`config.mk`:
```
export PLATFORM = ihp-sg13g2
export DESIGN_NAME = seq_alu
export DESIGN_NICKNAME = d
export VERILOG_FILES = /design/src/rtl/seq_alu.sv
export SDC_FILE = /design/constraint.sdc
export NUM_CORES = 1
export LEC_CHECK = 0
export BUFFER_PORTS_ARGS = -buffer_cell sg13g2_buf_4
export CAP_MARGIN = 10
export CORE_MARGIN = 20
export CORE_UTILIZATION = 60
export DETAILED_ROUTE_END_ITERATION = 10
export PLACE_DENSITY = 0.78
export RECOVER_POWER = 25
export SLEW_MARGIN = 25
export SYNTH_ARGS = -nofsm -noshare
export SYNTH_HDL_FRONTEND = slang
export SYNTH_SLANG_ARGS = --single-unit
```
`constraint.sdc`:
```
create_clock -name clk -period 5.85 [get_ports clk]
set_input_delay 0.2925 -clock clk [delete_from_list [all_inputs] [get_ports clk]]
set_output_delay 0.2925 -clock clk [all_outputs]
set_load 0.02 [all_outputs]
```
`src/rtl/seq_alu.sv`:
```
// Multi-cycle ALU: single-cycle arithmetic/logic ops plus iterative unsigned
// multiply (shift-add) and divide (restoring) behind a valid/ready handshake.
module seq_alu #(
   parameter int unsigned WIDTH = 32
) (
   input  logic             clk,
   input  logic             rst_n,
   input  logic             in_valid,
   output logic             in_ready,
   input  logic [3:0]       AluOp,
   input  logic [WIDTH-1:0] A,
   input  logic [WIDTH-1:0] B,
   output logic             out_valid,
   input  logic             out_ready,
   output logic [WIDTH-1:0] Result,
   output logic             Zero
);

   localparam int unsigned CNT_W = $clog2(WIDTH + 1);

   localparam logic [3:0] OP_ADD  = 4'b0000;
   localparam logic [3:0] OP_SUB  = 4'b0010;
   localparam logic [3:0] OP_SLT  = 4'b1010;
   localparam logic [3:0] OP_AND  = 4'b0100;
   localparam logic [3:0] OP_OR   = 4'b0101;
   localparam logic [3:0] OP_XOR  = 4'b0110;
   localparam logic [3:0] OP_NOR  = 4'b0111;
   localparam logic [3:0] OP_MULL = 4'b1000;
   localparam logic [3:0] OP_MULH = 4'b1001;
   localparam logic [3:0] OP_DIVU = 4'b1100;
   localparam logic [3:0] OP_REMU = 4'b1101;

   typedef enum logic [1:0] {
      S_IDLE = 2'd0,
      S_BUSY = 2'd1,
      S_DONE = 2'd2
   } state_e;

   state_e           state_q;
   logic             in_ready_q;
   logic             out_valid_q;
   logic [WIDTH-1:0] result_q;
   logic             zero_q;
   logic [CNT_W-1:0] cnt_q;
   logic             is_div_q;
   logic             sel_hi_q;
   logic [WIDTH-1:0] opd_q;
   logic [WIDTH-1:0] hi_q;
   logic [WIDTH-1:0] lo_q;

   logic [WIDTH-1:0] diff_c;
   logic             ovf_c;
   logic             slt_c;
   logic [WIDTH-1:0] sc_res_c;
   logic             is_iter_c;

   logic [WIDTH:0]   mul_sum_c;
   logic [WIDTH:0]   rem_sh_c;
   logic [WIDTH-1:0] trial_c;
   logic             ge_c;
   logic [WIDTH-1:0] hi_d;
   logic [WIDTH-1:0] lo_d;
   logic [WIDTH-1:0] fin_d;

   // Single-cycle ops; slt uses sign of A-B corrected by signed overflow
   always_comb begin
      diff_c    = A - B;
      ovf_c     = (A[WIDTH-1] ^ B[WIDTH-1]) & (diff_c[WIDTH-1] ^ A[WIDTH-1]);
      slt_c     = diff_c[WIDTH-1] ^ ovf_c;
      is_iter_c = AluOp inside {OP_MULL, OP_MULH, OP_DIVU, OP_REMU};
      sc_res_c  = '0;
      case (AluOp)
         OP_ADD:  sc_res_c = A + B;
         OP_SUB:  sc_res_c = diff_c;
         OP_SLT:  sc_res_c = WIDTH'(slt_c);
         OP_AND:  sc_res_c = A & B;
         OP_OR:   sc_res_c = A | B;
         OP_XOR:  sc_res_c = A ^ B;
         OP_NOR:  sc_res_c = ~(A | B);
         default: sc_res_c = '0;
      endcase
   end

   // One iteration: {hi,lo} is the product accumulator or the {remainder,quotient} pair
   always_comb begin
      mul_sum_c = {1'b0, hi_q} + {1'b0, opd_q};
      rem_sh_c  = {hi_q, lo_q[WIDTH-1]};
      ge_c      = rem_sh_c >= {1'b0, opd_q};
      trial_c   = rem_sh_c[WIDTH-1:0] - opd_q;
      if (is_div_q) begin
         hi_d = ge_c ? trial_c : rem_sh_c[WIDTH-1:0];
         lo_d = {lo_q[WIDTH-2:0], ge_c};
      end else if (lo_q[0]) begin
         hi_d = mul_sum_c[WIDTH:1];
         lo_d = {mul_sum_c[0], lo_q[WIDTH-1:1]};
      end else begin
         hi_d = {1'b0, hi_q[WIDTH-1:1]};
         lo_d = {hi_q[0], lo_q[WIDTH-1:1]};
      end
      fin_d = sel_hi_q ? hi_d : lo_d;
   end

   always_ff @(posedge clk or negedge rst_n) begin
      if (!rst_n) begin
         state_q     <= S_IDLE;
         in_ready_q  <= 1'b1;
         out_valid_q <= 1'b0;
         result_q    <= '0;
         zero_q      <= 1'b1;
         cnt_q       <= '0;
         is_div_q    <= 1'b0;
         sel_hi_q    <= 1'b0;
         opd_q       <= '0;
         hi_q        <= '0;
         lo_q        <= '0;
      end else begin
         case (state_q)
            S_IDLE: begin
               if (in_valid) begin
                  in_ready_q <= 1'b0;
                  if (is_iter_c) begin
                     is_div_q <= AluOp[2];
                     sel_hi_q <= AluOp[0];
                     opd_q    <= AluOp[2] ? B : A;
                     lo_q     <= AluOp[2] ? A : B;
                     hi_q     <= '0;
                     cnt_q    <= CNT_W'(WIDTH);
                     state_q  <= S_BUSY;
                  end else begin
                     result_q    <= sc_res_c;
                     zero_q      <= (sc_res_c == '0);
                     out_valid_q <= 1'b1;
                     state_q     <= S_DONE;
                  end
               end
            end
            S_BUSY: begin
               hi_q  <= hi_d;
               lo_q  <= lo_d;
               cnt_q <= cnt_q - CNT_W'(1);
               if (cnt_q == CNT_W'(1)) begin
                  result_q    <= fin_d;
                  zero_q      <= (fin_d == '0);
                  out_valid_q <= 1'b1;
                  state_q     <= S_DONE;
               end
            end
            S_DONE: begin
               if (out_ready) begin
                  out_valid_q <= 1'b0;
                  in_ready_q  <= 1'b1;
                  state_q     <= S_IDLE;
               end
            end
            default: begin
               state_q     <= S_IDLE;
               in_ready_q  <= 1'b1;
               out_valid_q <= 1'b0;
            end
         endcase
      end
   end

   assign in_ready  = in_ready_q;
   assign out_valid = out_valid_q;
   assign Result    = result_q;
   assign Zero      = zero_q;

endmodule

```
* Word-level counts from Yosys, hierarchy flattened
Index checks and enable logic that the tools add are counted.
** Operators by class
- Add/subtract/negate cells :: 5
- $lt $le $gt $ge :: 1
- Eq/ne operators :: 18
- Muxes and demuxes :: 39
- Bitwise logic cells :: 9
- Reduce and logical (&&, ||, !) cells :: 12
** Operators by type and width (number)
- $mux W32 :: 15
- $pmux W32 S7 :: 1
- $pmux W32 S2 :: 3
- $logic_not A32 Y1 :: 2
- $sub A32 B32 Y32 :: 2
- $add A32 B32 Y33 :: 1
- $ge A33 B32 Y1 :: 1
- $add A32 B32 Y32 :: 1
- $and A32 B32 Y32 :: 1
- $not A32 Y32 :: 1
- $or A32 B32 Y32 :: 1
- $xor A32 B32 Y32 :: 1
- $eq A4 B4 Y1 const B :: 5
- $eq A4 B3 Y1 const B :: 4
- $mux W6 :: 2
- $pmux W6 S2 :: 1
- $reduce_and A3 Y1 :: 4
- $ne A2 B2 Y1 const B :: 5
- $mux W1 :: 9
- $mux W2 :: 4
- $reduce_and A4 Y1 :: 2
- $eq A6 B1 Y1 const B :: 1
- $pmux W1 S3 :: 2
- $pmux W2 S3 :: 1
- 12 further kinds :: 14
** Storage, ports and cells
- Bits in registers :: 141
- Input port bits :: 72
- Logic and storage cells :: 95

* Depth between registers and ports, before layout
Gate-level depths: netlist of the first run.
- Depth in word-level cells :: 9
- Mapped depth :: 24
- Mapped depth without buffers :: 16

* Least setup slack after synthesis of the first run
Ideal clock, no wire load.
- Kind :: in2reg
- Start :: input A[7]
- End :: register result_q[31], in the netlist Result[31]
- Library setup time :: 122 ps
- Data arrival time :: 2799 ps
- Data required time :: 5728 ps
- Setup slack :: 2929 ps
- Cell stages on the path :: 24
- Buffers on the path :: 8
- Cell sequence :: buf_8 -> nor2b_2 -> buf_4 -> nand2b_1 -> buf_2 -> and4_1 -> buf_8 -> a221oi_1 -> buf_4 -> a221oi_1 -> buf_2 -> or4_1 -> buf_8 -> nand3_1 -> a221oi_1 -> o21ai_1 -> buf_4 -> a221oi_1 -> a21oi_2 -> o21ai_1 -> mux2_1 -> nor3_1 -> a21oi_1 -> mux2_1
** Between the ends
- Cells in the longest elaborated chain, start to end :: 5
** Ends and longest elaborated chain
- from (decl) :: RTL line 11 : input logic [WIDTH-1:0] A,
- $sub A32 B32 Y32 or $add A32 B32 Y32 (tied branches) :: RTL line 67, 73
- $pmux W32 S7 * :: RTL line 72 : case (AluOp)
- $mux W32 * :: RTL line 121 : if (is_iter_c) begin
- $mux W32 * :: RTL line 119 : if (in_valid) begin
- $pmux W32 S2 * :: RTL line 117 : case (state_q)
- to (signal assigned) :: RTL line 130 : result_q <= sc_res_c;
- to (signal assigned) :: RTL line 142 : result_q <= fin_d;
- to (decl) :: RTL line 42 : logic [WIDTH-1:0] result_q;
Every way passes the cells marked *; elsewhere a longest branch is shown, timed or not. The select of a mux whose other input is x is not followed.
A chain may end at the register's enable or synchronous reset.

* Worst setup path in the final report of the first run
- Start :: register hi_q[27]
- End :: register zero_q, in the netlist Zero
** Between the ends
- Cells in the longest elaborated chain, start to end :: 7
** Ends and longest elaborated chain
- from (decl) :: RTL line 48 : logic [WIDTH-1:0] hi_q;
- from (signal assigned) :: RTL line 138 : hi_q <= hi_d;
- $add A32 B32 Y33 (tied with other cells) :: RTL line 86 : mul_sum_c = {1'b0, hi_q} + {1'b0, opd_q};
- $mux W32, on equally long branches :: RTL line 93, 91
- $mux W32 :: RTL line 90 : if (is_div_q) begin
- $mux W32 * :: RTL line 100 : fin_d = sel_hi_q ? hi_d : lo_d;
- $logic_not A32 Y1 * :: RTL line 143 : zero_q <= (fin_d == '0);
- $mux W1 * :: RTL line 141 : if (cnt_q == CNT_W'(1)) begin
- $pmux W1 S2 * :: RTL line 117
- to (signal assigned) :: RTL line 131 : zero_q <= (sc_res_c == '0);
- to (signal assigned) :: RTL line 143
- to (decl) :: RTL line 43 : logic zero_q;
Marked as above.

==> reports/results.txt, run 1 <==
Status = finished, violations left
Failing checks = fanout limit
Top FF cell, synth = dfrbpq_1
Maximum vdd drop = 6.19 mV
Setup slack after layout = 2.09 ns
Worst Skew = 0.00954 ns
Leak = 1360 nW
Die area = 0.0757 mm^2
Clock Sinks = 141
Post-CTS resize count = 0
Pin count of the biggest net entering global routing = 17
DP Wirelength = 71100 um
Postcts setup bufs = 0
Pre-antenna DRT Iters = 5
Max Cap Viol = 0
Total power = 7.57 mW
Die X = 275 um
Share of layout cells above drive strength 1 = 0.0554
Hold-fix buffers, CTS = 0
Mapped Area = 0.0332 mm^2
Final Hold Vio Count = 0
Die outline height = 275 um
Hold_ws = 0.161 ns
Worst setup SP type = register
Min Tclk post-route = 3.76 ns
DR vias/cell = 7.33
Crit. End Element = register
Drt initial violations = 1927
Buffers on Ports = 106
TritonCTS clock tree = done
Final #Nets = 3005
Slew Limit Fails = 0
WS Path Type = register to register
Grt total ovfl = 0
Post-Syn Area per Cell = 11.6 um^2
Highest clock rate = 266 MHz
Clock Tree Buf Depth = 3
Mux cell area share after synthesis = 0.0521
Clock Pin Slew Worst Setup and Hold Paths = 0.03 ns
Row count = 61
Clock Latency Late Sink = 0.38 ns
First-pass GRT wire length = 135000 um
Crit Path Max Fanout = 8
Sequential cell area fraction in the yosys report = 0.208
Cells after Synth = 2854
Most common library cell in the layout ignoring fill and taps = nand2_1
Post-DP Area = 0.0338 mm^2
Largest family of logic cells by synthesized area = simple AND/OR/NAND/NOR gates
#FFs+latches synth = 141
HP Class = primary input to register
Max-fanout violation count = 1
Layout area overhead = 6.50%
Post-Layout Inst Area = 0.0353 mm^2
Fin crit share = 0.643
Unrepaired setup endpoints after global routing = false
CTS root buffer = buf_8
Commonest non-fill, non-tap cells in the layout = nand2_1 (360), o21ai_1 (333), buf_1 (290)
H-tree depth = 5
IO Count = 107
Fin util = 0.653
Core area = 0.0541 mm^2
Power density over the cells = 214 mW/mm^2
# diodes = 0
# Taps = 0
Initial Util = 0.613
Synth cell types = 37
Setup Slack @ Placement = 2.06 ns
Number of global-route vias before repair = 19900
Slew @ Worst Pin = 0.583 ns
CP Data Arrival Time = 4.00 ns
Post-Layout Cell Count = 2944
Initial antenna violation count = 0
Simple-Gate Fraction of Synth Area = 0.293
DR vias = 21600
XOR/XNOR share of the synthesized area = 0.0748
Synth warn = 1
Compound-Gate Fraction of Synth Area = 0.258
Crit path required time = 6.09 ns
Gpl congestion = 0.551
Slew margin rel. = 0.767
Routed Antenna Nets = 0
WL final = 88700 um
Setup tns final = 0 ns
CTS Buf Count = 49
Post-route DRC = 0
# setup viols final = 0
Post-Syn Nets = 2926
WL/cell = 30.1 um
Gr usage total = 0.149
Placed insts = 2882
-- cells in the mapped netlist (70+ instances only) --
| cell | count | area, um^2 |
|---|---|---|
| a21o_1 | 71 | 902 |
| a21oi_1 | 223 | 2020 |
| a221oi_1 | 99 | 1440 |
| a22oi_1 | 107 | 1160 |
| buf_1 | 269 | 1950 |
| buf_2 | 74 | 671 |
| dfrbpq_1 | 141 | 6910 |
| inv_1 | 128 | 697 |
| mux2_1 | 70 | 1270 |
| nand2_1 | 360 | 2610 |
| nand2b_1 | 75 | 680 |
| nand3_1 | 82 | 744 |
| nor2_1 | 221 | 1600 |
| nor3_1 | 79 | 717 |
| o21ai_1 | 333 | 3020 |
| xnor2_1 | 112 | 1630 |
-- cells by family after synthesis --
group / count (synthesis)
muxes: 82
buffers and inverters: 497
xor gates and xnor gates: 171
DFF: 141
AOI/OAI and AO/OA: 835
and+or+nand+nor: 1128
-- final cells by class --
| type | count | area [um^2] |
|---|---|---|
| sequential | 141 | 6910 |
| fill | 2914 | 18800 |
| multi-input combinational | 2216 | 22500 |
| inverter | 130 | 711 |
| clock inverter | 13 | 70.8 |
| clock buffer | 49 | 1500 |
| timing repair buffer | 395 | 3630 |
-- final timing paths --
check | slack (ns) | endpoint | startpoint | depth (start not counted)
max | 2.09 | Zero | hi_q[27] | 19
min | 0.16 | state_q[1] | out_ready | 3
max reg2reg | 2.09 | Zero | hi_q[27] | 19
min reg2reg | 0.29 | lo_q[12] | lo_q[12] | 2
max in group asynchronous | 4.11 | Result[17] | rst_n | 7
min in group asynchronous | 0.18 | cnt_q[5] | rst_n | 1
-- power by group --
group	internal (mW)	switching, mW
logic	1.61	2.60
registers	1.86	0.287
clock network	0.818	0.394
-- worst max-delay path, stage by stage, from the launching register on --
cell and delay [ns]:
dfrbpq_1 0.21, buf_1 0.15, inv_2 0.10, nor2_1 0.07
nor4_1 0.33, nand4_1 0.26, nor2_1 0.10, nand3_1 0.10
o21ai_1 0.23, a21o_1 0.23, buf_1 0.17, buf_1 0.22
o21ai_1 0.11, nor4_1 0.29, nand3_1 0.14, nor4_1 0.18
nand4_1 0.29, nor4_1 0.19, and4_1 0.20, a221oi_1 0.06
-- flip-flops by register name, summed over array words and instances, names as in the netlist --
signal and count:
out_valid 1, lo_q 32, Zero 1, state_q 2
sel_hi_q 1, Result 32, in_ready 1, opd_q 32
cnt_q 6, hi_q 32, is_div_q 1
-- layer usage --
layer	track usage	wire (um)	vias to the layer above
Metal5	0.000675	272	-
Metal4	0.0118	8890	34
Metal3	0.242	40700	1390
Metal2	0.352	38800	10100
Metal1	-	-	10100
(Power assumes the default switching activity.)
==> inputs of run 2 (changes only) <==
--- a/config.mk
+++ b/config.mk
@@ -8,9 +8,9 @@
 export BUFFER_PORTS_ARGS = -buffer_cell sg13g2_buf_4
 export CAP_MARGIN = 10
 export CORE_MARGIN = 20
-export CORE_UTILIZATION = 60
+export CORE_UTILIZATION = 58
 export DETAILED_ROUTE_END_ITERATION = 10
-export PLACE_DENSITY = 0.78
+export PLACE_DENSITY = 0.79
 export RECOVER_POWER = 25
 export SLEW_MARGIN = 25
 export SYNTH_ARGS = -nofsm -noshare
==> constraint.sdc (replaced) <==
create_clock -name clk -period 3.21 [get_ports clk]
set_input_delay 0.1605 -clock clk [delete_from_list [all_inputs] [get_ports clk]]
set_output_delay 0.1605 -clock clk [all_outputs]
set_load 0.02 [all_outputs]
==> run 2 against run 1 <==
The flow still finishes with violations (fanout limit). Cell area grew 3.9%. First-iteration DRC count increased by 22%. Fmax up 18%. Via count increased by 3.8%. Critical path type unchanged. Critical endpoint unchanged.
==> reports/results.txt, run 2 (synthesized netlist as in run 1, its figures left out) <==
Core area = 0.0559 mm^2 (+3.3%)
Clock Sinks = 141 (unchanged)
Hold_ws = 0.0374 ns (-0.124 ns)
WL/cell = 29.5 um (-2.0%)
Sw power = 6.24 mW (+90%)
Final Hold Vio Count = 0 (unchanged)
First-pass GRT wire length = 137000 um (+1.6%)
H-tree depth = 5 (unchanged)
Crit path cell chain = nor2b_2 > nor2_1 > o21ai_1 > a21o_1 > or2_1 > a21oi_2 > o21ai_1 > buf_2 > buf_8 > buf_8 > or4_1 > nand3_1 > nor4_2 > nand4_1 > nor4_2 > nand4_1 > buf_2 > nor4_2 > and4_1 > a221oi_1
Highest clock rate = 313 MHz (+18%)
HP Class = primary input to register
DR vias/cell = 7.28 (-0.68%)
Post-route DRC = 0 (unchanged)
Hold path start = out_ready
Die X = 279 um (+1.5%)
Setup slack after layout = 0.0117 ns (-2.08 ns)
Share of layout cells above drive strength 1 = 0.0852 (+0.0298)
Clock Tree Buf Depth = 3 (unchanged)
CP top delay family = simple AND/OR/NAND/NOR gates
Post-Layout Cell Count = 3076 (+4.5%)
DR vias = 22400 (+3.8%)
Internal power = 8.23 mW (+92%)
Clock Pin Slew Worst Setup and Hold Paths = 0.03 ns (about the same)
Cell repeated most along the worst path = nor4_2
Initial Util = 0.593 (-0.0196)
Grt Metal3 use = 0.235 (-0.00729)
Fin crit share = 0.996 (+0.354)
Clock Latency Late Sink = 0.38 ns (about the same)
Row count = 62 (+1.6%)
# setup viols final = 0 (unchanged)
Worst setup SP type = register
IO Count = 107 (unchanged)
Setup Slack @ Placement = -0.372 ns (-2.43 ns)
Hold-fix buffers, CTS = 0 (unchanged)
Pre-antenna DRT Iters = 5 (unchanged)
WL final = 90800 um (+2.4%)
Most common library cell in the layout ignoring fill and taps = buf_1
WS Path Type = register to register
Fill cells = 2960 (+1.6%)
Crit Path Max Fanout = 8 (unchanged)
Slew margin rel. = 0.822 (+0.0542)
Die outline height = 279 um (+1.5%)
Reg2reg setup slack = 0.01 ns (-2.08 ns)
Drt initial violations = 2342 (+22%)
Max Cap Viol = 0 (unchanged)
Unrepaired setup endpoints after global routing = true
CTS root buffer = buf_8
Leak = 1400 nW (+3.3%)
TritonCTS clock tree = done
Max-fanout violation count = 1 (unchanged)
Worst Skew = 0.0149 ns (+0.00538 ns)
Gr usage total = 0.148 (-0.000972)
GR Util Metal4 = 0.0133 (+0.00148)
CP Data Arrival Time = 3.44 ns (-0.56 ns)
# Taps = 0 (unchanged)
R2R Path Start = hi_q[3]
Routed Antenna Nets = 0 (unchanged)
CP max-delay cell = nand4_1
Pin count of the biggest net entering global routing = 17 (unchanged)
Gpl congestion = 0.522 (-5.3%)
Grt total ovfl = 0 (unchanged)
Power density over the cells = 394 mW/mm^2 (+84%)
Reg2Reg Depth = 20 (+1)
R2R Path End = Zero
Slew Limit Fails = 0 (unchanged)
WP buf/inv = 4 (unchanged)
Status = finished, violations left
CTS Buf Count = 49 (unchanged)
Slew @ Worst Pin = 0.447 ns (-0.136 ns)
Failing checks = fanout limit
GR peak layer = Metal2
Hold endpoint = state_q[1]
Net Sw Frac = 0.431 (-0.00266)
Die area = 0.0779 mm^2 (+2.9%)
Total power = 14.5 mW (+91%)
Layout area overhead = 10.7%
Clock power share = 0.153 (-0.007)
DP Wirelength = 72200 um (+1.4%)
Number of global-route vias before repair = 20300 (+1.9%)
Sequential Power Share = 0.272 (-0.011)
Crit. End Element = register
Worst hold path cell count = 3 (unchanged)
Buffers on Ports = 106 (unchanged)
Min Tclk post-route = 3.20 ns (-0.562 ns)
Initial antenna violation count = 0 (unchanged)
GR Util Metal2 = 0.356 (+0.00381)
# diodes = 0 (unchanged)
Commonest non-fill, non-tap cells in the layout = buf_1 (394), nand2_1 (358), o21ai_1 (333)
Combinational Power Share = 0.575 (+0.018)
Final #Nets = 3137 (+4.4%)
Crit path required time = 3.45 ns (-2.64 ns)
Maximum vdd drop = 8.26 mV (+34%)
Placed insts = 2965 (+2.9%)
Crit path largest cell delay = 0.28 ns (-0.05 ns)
## run 2: cell types whose count changed in the layout (fill, tap and decap cells not counted), moves of 6 or more
cell	before	now
a21oi_1	223	214
a21oi_2	2	11
buf_1	290	394
buf_2	0	19
buf_4	105	111
dfrbpq_1	141	116
dfrbpq_2	0	25
nor2b_1	45	38
nor2b_2	2	9
nor4_1	32	23
nor4_2	1	10
## run 2: repair_timing
item                       4_1_cts  5_1_grt
setup buffers                    9       42
gates resized for setup         15       77
pin swaps                        9       46
cloned                           0        0
setup endpoints to repair        1        8
## run 2: per-layer routing
layer / up-vias / wire (um)
Metal5: - / 349
Metal4: 50 / 10200
Metal3: 1619 / 40200
Metal2: 10300 / 40100
Metal1: 10400 / -
## run 2: how the worst max path moves through the flow
stage | startpoint | end | slack [ns] | cells past startpoint
after global routing | hi_q[3] | Zero | -0.12 | 21
final | hi_q[3] | Zero | 0.01 | 20
after detailed placement | hi_q[3] | Zero | -0.37 | 19
after global placement | hi_q[3] | Zero | -0.26 | 19
after CTS | opd_q[5] | Zero | 0.003 | 20
after floorplan | A[7] | Result[31] | 0.42 | 24
## run 2: power by group through the flow
stage	clock network [mW]	registers, mW	logic, mW
floorplan	0	3.63	5.68
global placement	0	3.86	7.35
detailed placement	0	3.89	7.58
CTS	2.19	3.89	7.76
global route	2.28	3.99	8.92
finish	2.21	3.93	8.33
## run 2: cell type report
class                      instances  area [um^2]  area share
multi-input combinational       2216        22700       0.620
sequential                       141         6950       0.189
timing repair buffer             527         4710       0.128
clock buffer                      49         1500      0.0410
inverter                         130          719      0.0196
clock inverter                    13         70.8     0.00193
## run 2: stage by stage
| step | util | setup TNS, ns | cell area [um^2] |
|---|---|---|---|
| detailed placement | 0.615 | -0.372 | 34400 |
| CTS | 0.646 | 0 | 36100 |
| global route | 0.657 | -0.153 | 36700 |
| global placement | 0.615 | -0.261 | 34400 |
| floorplan | - | 0 | 33200 |
| finish | 0.657 | 0 | 36700 |
## run 2: worst min-delay path, delay by kind of cell
family	cells	cell delay [ns]
buf+inv	1	0.07
simple gates	1	0.04
compound gates	1	0.11
==> inputs of run 3 (changes only) <==
--- a/config.mk
+++ b/config.mk
@@ -10,7 +10,7 @@
 export CORE_MARGIN = 20
 export CORE_UTILIZATION = 58
 export DETAILED_ROUTE_END_ITERATION = 10
-export PLACE_DENSITY = 0.79
+export PLACE_DENSITY = 0.75
 export RECOVER_POWER = 25
 export SLEW_MARGIN = 25
 export SYNTH_ARGS = -nofsm -noshare
==> run 3 against run 2 <==
The flow still finishes with violations (fanout limit). Hold slack better by 0.054 ns. Critical path depth down 1. Sequential share of layout area is essentially flat. Clock skew hardly changed. Count of clock-buffer cells in the layout unchanged. Clock power hardly changed. Cell count is 0.65% higher. Total power down 1.2%. Die area unchanged. Worst setup slack gained 0.061 ns. Critical endpoint unchanged.
==> reports/results.txt, run 3 (synthesized netlist as in run 1, its figures left out) <==
Status = finished, violations left
Failing checks = fanout limit
DR WL Metal4 = 8260 um (-19%)
Placed insts = 2986 (+0.71%)
Top layer in use = Metal5
Drt initial violations = 1884 (-20%)
H-tree depth = 5 (unchanged)
WL final = 90500 um (-0.34%)
Power density over the cells = 390 mW/mm^2 (-1.2%)
Reg2Reg Depth = 19 (-5.0%)
Die outline height = 279 um (unchanged)
Clock Pin Slew Worst Setup and Hold Paths = 0.03 ns (about the same)
Die area = 0.0779 mm^2 (unchanged)
# Taps = 0 (unchanged)
# diodes = 0 (unchanged)
Slew Limit Fails = 0 (unchanged)
Cell repeated most along the worst path = a221oi_1
Unrepaired setup endpoints after global routing = true
Crit path largest cell delay = 0.27 ns (about the same)
Setup tns final = 0 ns (unchanged)
R2R Path Start = hi_q[16]
Most common library cell in the layout ignoring fill and taps = buf_1
WS Path Type = register to register
Post-Layout Cell Count = 3096 (+0.65%)
Slew margin rel. = 0.709 (-0.113)
Layout area overhead = 10.7% (about the same)
Routed Antenna Nets = 0 (unchanged)
Fin util = 0.657 (about the same)
Row count = 62 (unchanged)
Initial Util = 0.593 (unchanged)
WL/cell = 29.2 um (-0.98%)
Worst hold path cell count = 5 (+2)
Gr usage total = 0.148 (+0.000699)
CTS Buf Count = 49 (unchanged)
Clock Latency Late Sink = 0.38 ns (about the same)
First-pass GRT wire length = 138000 um (+0.46%)
Pin count of the biggest net entering global routing = 17 (unchanged)
Initial antenna violation count = 0 (unchanged)
Highest clock rate = 319 MHz (+1.9%)
Routed wl Metal3 = 41400 um (+3.1%)
Fin crit share = 0.977 (-0.0189)
Gpl congestion = 0.528 (+1.2%)
Worst setup SP type = register
Crit path cell chain = buf_1 > buf_2 > or2_1 > o21ai_1 > or2_1 > a221oi_1 > a21o_1 > a21oi_2 > a221oi_1 > buf_2 > o21ai_1 > nand4_1 > buf_1 > a21o_1 > nand4_1 > mux2_2 > nand2_2 > and4_1 > a221oi_1
Commonest non-fill, non-tap cells in the layout = buf_1 (416), nand2_1 (356), o21ai_1 (333)
# setup viols final = 0 (unchanged)
CP top delay family = compound AO/OA/AOI/OAI gates
IO Count = 107 (unchanged)
Crit. End Element = register
Leak = 1400 nW (+0.13%)
DR vias = 22000 (-1.8%)
DP Wirelength = 72700 um (+0.79%)
Clock Sinks = 141 (unchanged)
Hold path start = B[22]
Clock Tree Buf Depth = 3 (unchanged)
Slew @ Worst Pin = 0.730 ns (+0.282 ns)
R2R Path End = Zero
Number of global-route vias before repair = 20400 (+0.76%)
CTS root buffer = buf_8
Max Cap Viol = 0 (unchanged)
DR vias/cell = 7.10 (-2.5%)
Pre-antenna DRT Iters = 5 (unchanged)
Reg2reg setup slack = 0.07 ns (+0.06 ns)
Wl on Metal2 = 40500 um (+1.2%)
TritonCTS clock tree = done
Post-route DRC = 0 (unchanged)
Maximum vdd drop = 10.8 mV (+30%)
Share of layout cells above drive strength 1 = 0.0762 (-0.00895)
Final Hold Vio Count = 0 (unchanged)
Crit Path Max Fanout = 6 (-2)
Buffers on Ports = 106 (unchanged)
Worst Skew = 0.0151 ns (+0.000205 ns)
Final #Nets = 3157 (+0.64%)
Min Tclk post-route = 3.14 ns (-0.0607 ns)
Hold endpoint = opd_q[22]
Crit path required time = 3.44 ns (about the same)
CP Data Arrival Time = 3.36 ns (-0.08 ns)
CP max-delay cell = a221oi_1
Grt total ovfl = 0 (unchanged)
HP Class = primary input to register
Core area = 0.0559 mm^2 (unchanged)
Die X = 279 um (unchanged)
Max-fanout violation count = 1 (unchanged)
WP buf/inv = 4 (unchanged)
==> run 3: cell types whose count changed in the layout (fill, tap and decap cells not counted), moves of 6 or more <==
cell      previous run  this run
dfrbpq_2            25        19
buf_2               19        30
buf_4              111        95
dfrbpq_1           116       122
buf_1              394       416
==> run 3: metrics by stage <==
| stage | setup WS, ns | hold slack (ns) | instance area [um^2] | total power [mW] |
|---|---|---|---|---|
| global route | -0.121 | 0.0516 | 36700 | 15.1 |
| finish | 0.0724 | 0.0913 | 36700 | 14.3 |
| detailed placement | -0.201 | 0.279 | 34600 | 11.5 |
| global placement | -0.164 | 0.277 | 34600 | 11.3 |
| CTS | 0.00479 | 0.0391 | 36300 | 13.8 |
| floorplan | 0.421 | 0.258 | 33200 | 9.31 |
==> run 3: final cells by class <==
class	count	area, um^2
fill	2968	19200
inverter	130	711
sequential	141	6940
multi-input combinational	2216	22700
clock buffer	49	1500
clock inverter	13	70.8
timing repair buffer	547	4800
==> run 3: power breakdown <==
| group | internal (mW) | total, mW | switching (mW) |
|---|---|---|---|
| clock network | 1.49 | 2.19 | 0.703 |
| logic | 3.28 | 8.22 | 4.93 |
| registers | 3.40 | 3.90 | 0.491 |
==> run 3: timing repair <==
item                                   4_1_cts  5_1_grt
setup buffers                                8       38
cloned                                       0        0
setup endpoints to repair                    3        9
resized for setup                            9       61
hold buffers                                 2        0
pin swaps                                    7       38
endpoints found under the hold margin        3        0
==> run 3: worst max-delay path by stage <==
stage                  start  cells after the start  slack [ns]          to
detailed placement   hi_q[4]                     20       -0.20        Zero
global placement     hi_q[5]                     19       -0.16        Zero
finish              hi_q[16]                     19        0.07        Zero
CTS                  hi_q[7]                     18       0.005        Zero
global route         hi_q[1]                     18       -0.12        Zero
floorplan               A[7]                     24        0.42  Result[31]
==> run 3: worst min-delay path: stages <==
cell and delay (ns):
buf_4 0.08, nand2_1 0.04, o21ai_1 0.06, nand2_1 0.05
o21ai_1 0.04
==> run 3: layer usage <==
layer / vias up / track usage
Metal4: 31 / 0.00930
Metal5: - / 0.000488
Metal1: 10500 / -
Metal2: 10200 / 0.348
Metal3: 1299 / 0.246
